## src/rtl/cdb_arbiter.sv

```systemverilog
// Common Data Bus arbiter: round-robin pick of one ready reservation station per
// cycle, combinational one-hot grant, registered broadcast of the winner's tag/data.
module cdb_arbiter #(
  parameter int num_src    = 4,
  parameter int data_width = 16,
  parameter int tag_width  = 3
) (
  input  logic                             clk,
  input  logic                             rst_n,
  input  logic                             flush,
  input  logic [num_src-1:0]               req_valid,
  input  logic [num_src*tag_width-1:0]     req_tag,
  input  logic [num_src*data_width-1:0]    req_data,
  output logic [num_src-1:0]               grant,
  output logic                             cdb_valid,
  output logic [tag_width-1:0]             cdb_tag,
  output logic [data_width-1:0]            cdb_data
);

  localparam int PTR_W = (num_src > 1) ? $clog2(num_src) : 1;

  logic [PTR_W-1:0]      ptr_q, ptr_d;
  logic                  cdb_valid_q, cdb_valid_d;
  logic [tag_width-1:0]  cdb_tag_q, cdb_tag_d;
  logic [data_width-1:0] cdb_data_q, cdb_data_d;

  logic                  win_vld;
  logic [PTR_W-1:0]      win_idx;
  logic [tag_width-1:0]  sel_tag;
  logic [data_width-1:0] sel_data;

  // Search from ptr upward with wrap; first requester found wins.
  always_comb begin
    int unsigned j;
    logic [PTR_W-1:0] idx;
    win_vld = 1'b0;
    win_idx = '0;
    j       = 0;
    idx     = '0;
    for (int k = 0; k < num_src; k++) begin
      j = int'(ptr_q) + k;
      if (j >= num_src) j = j - num_src;
      idx = PTR_W'(j);
      if (!win_vld && req_valid[idx]) begin
        win_vld = 1'b1;
        win_idx = idx;
      end
    end
    // Flush and reset suppress any grant in the same cycle.
    if (flush || !rst_n) win_vld = 1'b0;
  end

  always_comb begin
    grant    = '0;
    sel_tag  = '0;
    sel_data = '0;
    for (int i = 0; i < num_src; i++) begin
      if (win_vld && win_idx == PTR_W'(i)) begin
        grant[i] = 1'b1;
        sel_tag  = req_tag[i*tag_width +: tag_width];
        sel_data = req_data[i*data_width +: data_width];
      end
    end
  end

  always_comb begin
    cdb_valid_d = win_vld;
    cdb_tag_d   = win_vld ? sel_tag  : cdb_tag_q;
    cdb_data_d  = win_vld ? sel_data : cdb_data_q;
    ptr_d       = ptr_q;
    if (flush)
      ptr_d = '0;
    else if (win_vld)
      ptr_d = (win_idx == PTR_W'(num_src - 1)) ? '0 : win_idx + 1'b1;
  end

  always_ff @(posedge clk or negedge rst_n) begin
    if (!rst_n) begin
      ptr_q       <= '0;
      cdb_valid_q <= 1'b0;
      cdb_tag_q   <= '0;
      cdb_data_q  <= '0;
    end else begin
      ptr_q       <= ptr_d;
      cdb_valid_q <= cdb_valid_d;
      cdb_tag_q   <= cdb_tag_d;
      cdb_data_q  <= cdb_data_d;
    end
  end

  assign cdb_valid = cdb_valid_q;
  assign cdb_tag   = cdb_tag_q;
  assign cdb_data  = cdb_data_q;

endmodule

```

## config.mk

```make
export PLATFORM = asap7
export DESIGN_NAME = cdb_arbiter
export DESIGN_NICKNAME = d
export VERILOG_FILES = /design/src/rtl/cdb_arbiter.sv
export SDC_FILE = /design/constraint.sdc
export NUM_CORES = 1
export LEC_CHECK = 0
export BUFFER_PORTS_ARGS = -buffer_cell BUFx2_ASAP7_75t_R
export CORE_MARGIN = 1.2
export CORE_UTILIZATION = 49
export CORNER = WC
export DETAILED_ROUTE_END_ITERATION = 12
export GPL_TIMING_DRIVEN = 0
export PLACE_DENSITY_LB_ADDON = 0.25
export SYNTH_ARGS = -nofsm -noshare
export SYNTH_HDL_FRONTEND = slang
export SYNTH_SLANG_ARGS = --single-unit
```

## constraint.sdc

```tcl
# times in ps, capacitances in fF
create_clock -name clk -period 745 [get_ports clk]
set_input_delay 111.75 -clock clk [delete_from_list [all_inputs] [get_ports clk]]
set_output_delay 111.75 -clock clk [all_outputs]
set_load 5 [all_outputs]
```

[Yosys cells after proc, flatten, opt, wreduce, memory -nomap -nowiden]
Index checks and enable logic that the tools add are counted.
Storage, ports and cells
  register bits: 22
  latch bits: 0
  bits in writable memories: 0
  ROM bits: 0
  input bits: 83
  output and inout bits: 24
  memories: 0
Cells by class
  $add $sub $neg: 8
  multipliers: 0
  divide/modulo/power cells: 0
  order comparisons: 8
  eq/ne operators: 3
  shifts and indexed selects: 0
  multiplexer cells: 36
  bitwise operators: 0
  reductions and logical operators: 14
Operators with widths (number)
  2-to-1 mux 16 bit: 4
  2-to-1 mux 2 bit: 11
  2-to-1 mux 1 bit: 13
  < comparator 2 x 3 -> 1 bit (second input constant): 4
  2-to-1 mux 3 bit: 4
  >= comparator 3 bit (second input constant): 3
  binary-select mux 1 bit (select 2 bit): 4
  subtractor 2 x 1 -> 2 bit (second input constant): 4
  logical AND 1 bit: 7
  adder 2 x 2 -> 3 bit (second input constant): 2
  == test 2 bit (second input constant): 2
  logical NOT 1 bit: 4
  adder 2 x 1 -> 3 bit (second input constant): 1
  >= comparator 2 x 3 -> 1 bit (second input constant): 1
  adder 2 x 1 -> 2 bit (second input constant): 1
  == test 2 x 1 -> 1 bit (second input constant): 1
  logical NOT 2 bit: 1
  nonzero test 2 bit: 1
  logical OR 1 bit: 1

[Logic depth before layout (Yosys ltp)]
Gate-level depths: netlist (run 1).
  depth in word-level cells: 20
  depth in mapped cells: 8

[Least setup slack after synthesis (run 1)]
No wires, ideal clock.
  path type: input port to output port
  start point: input req_valid[0]
  end point: output grant[0]
  arrival: 328.0 ps
  path slack: 305.3 ps
  cell stages on the path: 6
  buffers on the path: 1
  cell sequence: OR4x1 > NAND2x2 > OR2x2 > INVx2 > AND3x1 > BUFx2
Between the ends
  cells in the longest elaborated chain, start to end: 15
  elaborated cells between the ends (all ways): 26
  those cells by class: mux (18); reduce/logical (8)
RTL lines
  start: declaration: line 11  | input logic [num_src-1:0] req_valid,
  binary-select mux 1 bit (select 2 bit): line 44  | if (!win_vld && req_valid[idx]) begin
  2-to-1 mux 1 bit (not written as such): line 44
  2-to-1 mux 1 bit: line 44
  logical NOT 1 bit: line 44
  logical AND 1 bit: line 44
  2-to-1 mux 1 bit: line 44
  logical NOT 1 bit: line 44
  logical AND 1 bit: line 44
  2-to-1 mux 1 bit: line 44
  logical NOT 1 bit: line 44
  logical AND 1 bit: line 44
  2-to-1 mux 1 bit / 2-to-1 mux 2 bit (equally long branches): line 44
  2-to-1 mux 1 bit / logical NOT 2 bit (equally long branches): line 50, 58
  logical AND 1 bit *: line 58  | if (win_vld && win_idx == PTR_W'(i)) begin
  2-to-1 mux 1 bit *: line 58
  end: declaration: line 14  | output logic [num_src-1:0] grant,
Every way passes the cells marked *; elsewhere a longest branch is shown, timed or not. The select of a mux whose other input is x is not followed.

[Worst setup path after layout (run 1)]
  start point: register ptr_q[1]
  end point: output grant[0]
Between the ends
  cells in the longest elaborated chain, start to end: 17
  elaborated cells between the ends (all ways): 41
  those cells by class: add/sub (7); order compare (4); mux (22); reduce/logical (8)
RTL lines
  start: declaration: line 22  | logic [PTR_W-1:0] ptr_q, ptr_d;
  start signal: assignment: line 84  | ptr_q <= ptr_d;
  parallel branches: the longest is 15 deep, another holds adder 2 x 1 -> 3 bit
  logical AND 1 bit *: line 58
  2-to-1 mux 1 bit *: line 58
Every way passes the cells marked *. The select of a mux whose other input is x is not followed.

==> results of run 1 <==
[layout by cell type, fill, tap and decap left out, drive strengths merged]
cell type and n:
OAI22 1, OR2 6, OA31 5, AND2 7, OA22 15, AOI221 1
OR4 1, AO22 8, AO21 28, DFFASRHQN 22, AO32 10, AO222 4
NAND2 4, OA211 13, OR3 1, INV 26, OA21 2, TIEHI 22
BUF 124, OAI21 1, AND3 5
[where the power goes]
part	leakage [nW]	switching, mW	internal (mW)
registers	55.0	0.00162	0.0302
logic	275	0.0267	0.0241
clock network	3.89	0.00894	0.00376
[worst paths after layout]
path	start	endpoint	slack, ps	cells past startpoint
setup / recovery	ptr_q[1]$_DFFE_PN0P_	grant[0]	160	6
hold / removal	rst_n	cdb_data[13]$_DFFE_PN0P_	54	1
setup reg to reg	ptr_q[1]$_DFFE_PN0P_	cdb_data[4]$_DFFE_PN0P_	257	7
hold reg to reg	cdb_tag[1]$_DFFE_PN0P_	cdb_tag[1]$_DFFE_PN0P_	104	2
max in group asynchronous	rst_n	cdb_data[6]$_DFFE_PN0P_	647	1
min in group clk	flush	ptr_q[1]$_DFFE_PN0P_	59	3
[routing by layer]
layer	share of wire [%]	GRT usage, %	wire (microns)
M7	0	0	0
M6	0	0	0
M5	8.6	4.658	59
M4	16	4.709	111
M3	42	17.20	287
M2	33	19.97	225
[worst register-to-register path, stage by stage (launching register included)]
cell and delay [ps]:
DFFASRHQNx1 114, INVx1 31, OA211x2 67, OAI22x1 57, AND2x2 55, BUFx2 51, AO22x1 49, OA31x2 39
[cell type report]
cell class	instances	area, sq um	area share [%]
Timing Repair Buffer	106	7.727	22.66
Clock inverter	1	0.07290	0.2138
Multi-Input combinational cell	112	13.01	38.14
Sequential cell	22	8.340	24.45
Clock buffer	3	0.2187	0.6413
Buffer	15	1.210	3.549
Inverter	25	1.108	3.249
Tie cell	22	0.9623	2.822
Tap cell	50	1.458	4.275
[registers in the layout, indices dropped and copies added, names as in the netlist]
signal and flops:
ptr_q 2, cdb_valid 1, cdb_tag 3, cdb_data 16
[kinds of logic (layout without fill, tap and decap cells)]
kind of cell	after synthesis	in the layout	share of synthesized area, %
AO/OA/AOI/OAI	88	88	45.69
AND/OR/NAND/NOR	24	24	9.164
buffers and inverters	40	150	9.779
other	1	22	0.1845
flip-flops	22	22	35.18
==> flow_summary.toml, run 1 <==
[setup_path]
path_class = "reg -> out"
cp-start-kind = "flop"
crit_top_cell = "BUFx2"
path_max_fanout = 10
cp_top_family = "compound AO/OA/AOI/OAI gates"
slowest_delay_ps = 114
worstPathCellList = "INVx1, OA211x2, OAI22x1, AND3x1, BUFx2, BUFx2"
cp.required_ps = 633
slowest_stage = "DFFASRHQNx1"
cp-end-kind = "output port"
arrival_ps = 473
crit_buf_inv = 3

[die]
dieArea_sq_um = 87.52
rows = 25
die_h_microns = 9.355
num_io_pins = 107
start_util_pct = 50.81
die_w_microns = 9.355
core_sq_um = 46.66

[sta]
whs_ps = 54.41
finalHoldViolCount = 0
fmax_mhz = 1709
clock_skew_ps = 6.790
layout_setup_ws_ps = 159.8
tightestPinTransition_ps = 169.7
final_max_slew_viol_count = 0
fin_crit_ps = 585.2
setup_viol_count_final = 0
finalSetupTns_ps = 0
fin_crit_sh_pct = 78.55
rsz0062_at_grt = "no"
max_slew_margin_pct = 46.96

[cts]
cts_tree = "built"
cts_buffers = 3
cts_buffer_depth = 2
cts.clk_slew.worst_paths_ps = 63
cts.sinks = 22
insertion_delay_ps = 73
postCtsSetupBuffers = 0
clockRootBuffer = "BUFx2"
cts_max_level = 1
hold_buffers = 0
postCtsResizedCells = 0

[synth]
ys_seq_area_share_pct = 35.18
yosys-top-cells-area = "DFFASRHQNx1, AO21x1, OA22x2"
synth_seq_cells = 22
async_flop_share_pct = 100.0
postSynthCellCount = 175
synthTopCellsByCount = "AO21x1, INVx1, DFFASRHQNx1"
synth_top_cell_area_share_pct = 35.18
synth.avg_cell_area_sq_um = 0.1355
netlist_area_sq_um = 23.71
synth_cell_type_count = 25
yosysWarnings = 1
post-synth-top-count-cell = "AO21x1"
ys.flop_type = "DFFASRHQNx1"
synth_top_area_cell = "DFFASRHQNx1"

[routing]
ant_nets = 0
drt_iter0_drc = 47
wirelength_microns = 684
drcViolationCount = 0
drt-pass1-iter-count = 2
via_per_inst = 6.646
wire_per_inst_microns = 1.921
via_count = 2366

[grt]
grt_pass1_vias = 2264
grt_first_pass_wirelength_mm = 1.052
grt_overflow = 0
grtUsageTotal_pct = 9.446
grt_max_degree = 25

[layout]
final_cell_area_sq_um = 34.10
nFillCells = 281
nets = 390
drive_above_1_share_pct = 58.50
antenna_cells = 0
instances_no_fill = 356
syn2layout_area_growth_pct = 43.85
fin_util_pct = 73.09

[placed_design]
place_ws_ps = 208.8
dpl.cell_count = 352
place_area_sq_um = 33.81
port_buffers = 106
hpwl_microns = 570.7
gpl.final_weighted_congestion = 0.5430

[power_and_ir_drop]
powerDensity_mw_per_mm2 = 2801
p_total_mw = 0.09554
ir_drop_v = 0.0008038
p_leak_nw = 333.4

[job]
max_cap_viol_count = 0

[outcome]
outcome = "finished clean"

[worst_hold_path]
hold_class = "in -> async"
No activity file was read; power rests on OpenSTA's default activity.
==> run 2: changes to the inputs <==
--- a/config.mk
+++ b/config.mk
@@ -7,7 +7,7 @@
 export LEC_CHECK = 0
 export BUFFER_PORTS_ARGS = -buffer_cell BUFx2_ASAP7_75t_R
 export CORE_MARGIN = 1.2
-export CORE_UTILIZATION = 49
+export CORE_UTILIZATION = 41
 export CORNER = WC
 export DETAILED_ROUTE_END_ITERATION = 12
 export GPL_TIMING_DRIVEN = 0
==> constraint.sdc (replaced) <==
# times in ps, capacitances in fF
create_clock -name clk -period 490 [get_ports clk]
set_input_delay 73.5 -clock clk [delete_from_list [all_inputs] [get_ports clk]]
set_output_delay 73.5 -clock clk [all_outputs]
set_load 5 [all_outputs]
==> run 2 against run 1 <==
Clock skew rose by 0.81 ps. First-iteration DRC count up 68%. Combinational power is 58% higher. Count of clock-buffer cells in the layout stayed put. Core utilization shrank 9.3 points. Register-to-register slack worse by 240 ps. Critical endpoint is now grant[3]. Critical path depth decreased by 1. Power rose by 56%. Highest routed layer unchanged. Sequential share of layout area down 0.74 points. Clock power rose by 55%. Setup slack got worse by 150 ps. Critical path type unchanged.
==> flow_summary.toml, run 2 (synthesis results as in run 1) <==
[routing]
wire_per_inst_microns = 1.959
drt_iter0_drc = 79
drt-m2-wl_microns = 269
wirelength_microns = 719
via_count = 2386
route.m3.wl_microns = 288
drt-pass1-iter-count = 4
ant_nets = 0
wl_m4_microns = 110
drcViolationCount = 0
via_per_inst = 6.501

[placed_design]
port_buffers = 106
place_area_sq_um = 33.93
place_ws_ps = 9.395
dpl.cell_count = 356
hpwl_microns = 580.8
gpl.final_weighted_congestion = 0.5560

[die]
die_w_microns = 10.00
dieArea_sq_um = 100.1
start_util_pct = 43.02
die_h_microns = 10.00
core_sq_um = 55.11
rows = 27
num_io_pins = 107

[cts]
cts_max_level = 1
cts_buffer_depth = 2
cts.sinks = 22
cts_tree = "built"
insertion_delay_ps = 74
cts_buffers = 3
cts.clk_slew.worst_paths_ps = 66
clockRootBuffer = "BUFx2"

[layout]
most-common-layout-cells = "BUFx2, AO21x1, INVx1, DFFASRHQNx1, TIEHIx1"
instances_no_fill = 367
drive_above_1_share_pct = 61.02
layout_commonest_cell = "BUFx2"
final_cell_area_sq_um = 35.17
fin_util_pct = 63.81
syn2layout_area_growth_pct = 48.34
largest_register_ffs = 16
nets = 397
antenna_cells = 0

[grt]
grt_pass1_vias = 2265
grt_overflow = 0
grt_max_degree = 25
grtUsageTotal_pct = 8.610
grt_first_pass_wirelength_mm = 1.085

[setup_path]
path_class = "reg -> out"
worstPathCellList = "AO21x1, NAND2x1, OA21x2, AND3x2, BUFx6f"
crit_buf_inv = 1
slowest_stage = "DFFASRHQNx1"
cp-end-kind = "output port"
path_max_fanout = 5
arrival_ps = 411
cp_top_family = "flip-flops"
reg2reg_depth = 8
slowest_delay_ps = 129
rr_startpoint = "ptr_q[0]$_DFFE_PN0P_"
cp.required_ps = 417
rr_endpoint = "cdb_data[4]$_DFFE_PN0P_"
reg2reg_slack_ps = 15
cp-start-kind = "flop"

[sta]
rsz0062_at_grt = "yes"
setup_viol_count_final = 0
final_max_slew_viol_count = 0
finalHoldViolCount = 0
layout_setup_ws_ps = 5.675
whs_ps = 15.81
fmax_mhz = 2065
fin_crit_ps = 484.3
max_slew_margin_pct = 45.93
clock_skew_ps = 7.604
fin_crit_sh_pct = 98.84
tightestPinTransition_ps = 173.0

[job]
max_cap_viol_count = 0

[outcome]
outcome = "finished clean"

[power_and_ir_drop]
p_leak_nw = 359.5
powerDensity_mw_per_mm2 = 4227
ir_drop_v = 0.001077

[worst_hold_path]
hold_class = "in -> async"
run 2: cell count changes in the layout (fill, tap and decap cells not counted), sizes merged:
| cell | delta |
|---|---|
| BUF | +7 |
run 2: metal layers:
metal / GRT usage, % / part of all wire (%) / vias up
M5: 3.818 / 7.1 / 0
M6: 0 / 0 / 0
M4: 4.739 / 15 / 50
M2: 19.29 / 37 / 1228
M1: - / - / 909
M3: 14.66 / 40 / 199
M7: 0 / 0 / -
run 2: power breakdown:
group	switching (mW)	total, mW	internal, mW
logic	0.0415	0.0806	0.0388
clock network	0.0140	0.0197	0.00572
registers	0.00243	0.0483	0.0458
run 2: repair_timing:
action / 4_1_cts / 5_1_grt
endpoints found under the setup margin: 5 / 8
hold endpoints to repair: 0 / 0
setup buffers: 7 / 2
hold buffers: 0 / 0
pin swaps: 4 / 5
gates resized for setup: 12 / 9
run 2: cell type report:
cell class | instances | area (sq um)
Inverter | 25 | 1.123
Timing Repair Buffer | 115 | 8.690
Clock inverter | 1 | 0.07290
Tie cell | 22 | 0.9623
Clock buffer | 3 | 0.2187
Fill cell | 340 | 19.95
Multi-Input combinational cell | 112 | 13.17
Sequential cell | 22 | 8.340
Tap cell | 54 | 1.575
Buffer | 13 | 1.021
run 2: worst max-delay path by stage:
stage,from,cells after the start,to,slack (ps)
after floorplan,ptr_q[0]$_DFFE_PN0P_,7,cdb_data[4]$_DFFE_PN0P_,52
after global placement,ptr_q[1]$_DFFE_PN0P_,7,cdb_data[4]$_DFFE_PN0P_,11
final,ptr_q[0]$_DFFE_PN0P_,5,grant[3],6
after global routing,ptr_q[0]$_DFFE_PN0P_,5,grant[3],-6
after detailed placement,rst_n,8,cdb_data[6]$_DFFE_PN0P_,9
after CTS,ptr_q[0]$_DFFE_PN0P_,6,grant[1],0.3
run 2: metrics by stage:
stage / TNS (ps) / power [mW]
6_report: 0 / 0.1487
5_1_grt: -12.51 / 0.1541
4_1_cts: 0 / 0.1479
3_5_place_dp: 0 / 0.1273
3_3_place_gp: 0 / 0.1268
2_1_floorplan: 0 / 0.1038
==> run 3: changes to the inputs <==
--- a/config.mk
+++ b/config.mk
@@ -6,8 +6,10 @@
 export NUM_CORES = 1
 export LEC_CHECK = 0
 export BUFFER_PORTS_ARGS = -buffer_cell BUFx2_ASAP7_75t_R
+export CELL_PAD_IN_SITES_DETAIL_PLACEMENT = 2
+export CELL_PAD_IN_SITES_GLOBAL_PLACEMENT = 2
 export CORE_MARGIN = 1.2
-export CORE_UTILIZATION = 41
+export CORE_UTILIZATION = 24
 export CORNER = WC
 export DETAILED_ROUTE_END_ITERATION = 12
 export GPL_TIMING_DRIVEN = 0
==> run 3 against run 2 <==
The run now ends with setup timing unresolved. Setup slack worse by 7.7 ps. Via count is 0.54% higher. Sequential share of layout area is 0.81 points lower. Power is 4.2% higher. Clock skew is 0.27 ps lower. First-iteration DRC count is 44% lower. Final cell count is 6.3% higher. Design area is 3.5% higher. Clock power is 20% higher. Register-to-register slack hardly changed. Non-clock buffer count is 5 higher. Core utilization is 26 points lower. Critical path type unchanged. Largest cell class unchanged.
==> flow_summary.toml, run 3 (synthesis results as in run 1) <==
[outcome]
outcome = "complete, but fails checks"
failed_checks = "setup timing"

[die]
core_sq_um = 96.05
die_w_microns = 12.34
num_io_pins = 107
start_util_pct = 24.68
die_h_microns = 12.34
dieArea_sq_um = 152.2
rows = 36

[routing]
wire_per_inst_microns = 2.277
via_count = 2399
drt-pass1-iter-count = 4
via_per_inst = 6.151
ant_nets = 0
wirelength_microns = 888
drt_iter0_drc = 44
drcViolationCount = 0

[sta]
setup_viol_count_final = 2
fmax_mhz = 2032
finalHoldViolCount = 0
finalSetupTns_ps = -2.803
layout_setup_ws_ps = -2.043
max_slew_margin_pct = 42.53
final_max_slew_viol_count = 0
fin_crit_sh_pct = 100.4
fin_crit_ps = 492.0
clock_skew_ps = 7.330
rsz0062_at_grt = "yes"
tightestPinTransition_ps = 183.9

[layout]
syn2layout_area_growth_pct = 53.57
antenna_cells = 0
largest_register_ffs = 16
most-common-layout-cells = "BUFx2, AO21x1, INVx1, DFFASRHQNx1, TIEHIx1"
layout_commonest_cell = "BUFx2"
drive_above_1_share_pct = 61.01
nets = 402

[placed_design]
gpl.final_weighted_congestion = 0.5342
hpwl_microns = 700.6
port_buffers = 106

[setup_path]
cp-end-kind = "output port"
path_max_fanout = 4
path_class = "reg -> out"
arrival_ps = 419
cp-start-kind = "flop"
cp.required_ps = 417

[worst_hold_path]
hold_class = "in -> async"

[cts]
cts.clk_slew.worst_paths_ps = 64
cts_max_level = 1
cts.sinks = 22
cts_tree = "built"
clockRootBuffer = "BUFx2"
cts_buffers = 3
insertion_delay_ps = 72
cts_buffer_depth = 2

[job]
max_cap_viol_count = 0

[grt]
grt_pass1_vias = 2458
grt_max_degree = 25
grt_overflow = 0
grt_first_pass_wirelength_mm = 1.299
grtUsageTotal_pct = 6.959

[power_and_ir_drop]
p_leak_nw = 377.2
powerDensity_mw_per_mm2 = 4255
p_total_mw = 0.1549
ir_drop_v = 0.0009986
## run 3: cell types whose count changed in the layout (fill, tap and decap cells not counted), sizes merged
cell  delta
BUF      +6
INV      -1
## run 3: repair_timing
action                     4_1_cts  5_1_grt
setup endpoints to repair        7        6
hold buffers                     0        0
pin swaps                        2        5
hold endpoints to repair         0        0
setup buffers                    9        4
resized for setup               14        6
## run 3: layout make-up
type	count	area (sq um)
Fill cell	626	59.65
Clock buffer	4	0.3937
Sequential cell	22	8.340
Buffer	14	1.196
Multi-Input combinational cell	112	13.24
Timing Repair Buffer	119	9.054
Inverter	25	1.123
Tie cell	22	0.9623
Tap cell	72	2.100
## run 3: per-layer routing
layer  vias up  GRT usage, %  wire, microns
M5           0         2.581             54
M7           -             0              0
M6           0             0              0
M1         919             -              -
M4          47         3.556            104
M3         162         12.70            371
M2        1271         15.45            358
## run 3: per-stage QoR
| step | setup slack [ps] | instances | hold WS, ps | utilization [%] | area [sq um] |
|---|---|---|---|---|---|
| final | -2.043 | 390 | 18.74 | 37.90 | 36.41 |
| after floorplan | 51.85 | 196 | 45.25 | - | 24.63 |
| after detailed placement | -7.882 | 374 | 106.6 | 35.87 | 34.45 |
| after global placement | -6.277 | 374 | 105.8 | 35.87 | 34.45 |
| after CTS | -5.211 | 386 | 17.96 | 37.28 | 35.81 |
| after global routing | -23.67 | 390 | 16.44 | 37.90 | 36.41 |
## run 3: where the power goes
group          switching, mW  internal (mW)
logic                 0.0428         0.0398
registers            0.00233         0.0458
clock network         0.0134         0.0103
total                 0.0585         0.0960
## run 3: worst max-delay path: stages (launching register included)
cell         delay, ps
DFFASRHQNx1        125
BUFx3               44
AOI221x1            31
OA22x2              47
AND3x1              43
BUFx6f              29
BUFx12f             24
## run 3: worst paths after layout
check / startpoint / to / slack, ps / cells after the start
setup reg to reg: ptr_q[1]$_DFFE_PN0P_ / cdb_data[4]$_DFFE_PN0P_ / 16 / 8
max in group asynchronous: rst_n / cdb_tag[1]$_DFFE_PN0P_ / 422 / 1
setup / recovery: ptr_q[0]$_DFFE_PN0P_ / grant[1] / -2 / 6
min in group clk: flush / ptr_q[1]$_DFFE_PN0P_ / 25 / 3
hold reg to reg: cdb_tag[0]$_DFFE_PN0P_ / cdb_tag[0]$_DFFE_PN0P_ / 104 / 2
hold / removal: rst_n / cdb_data[10]$_DFFE_PN0P_ / 19 / 1
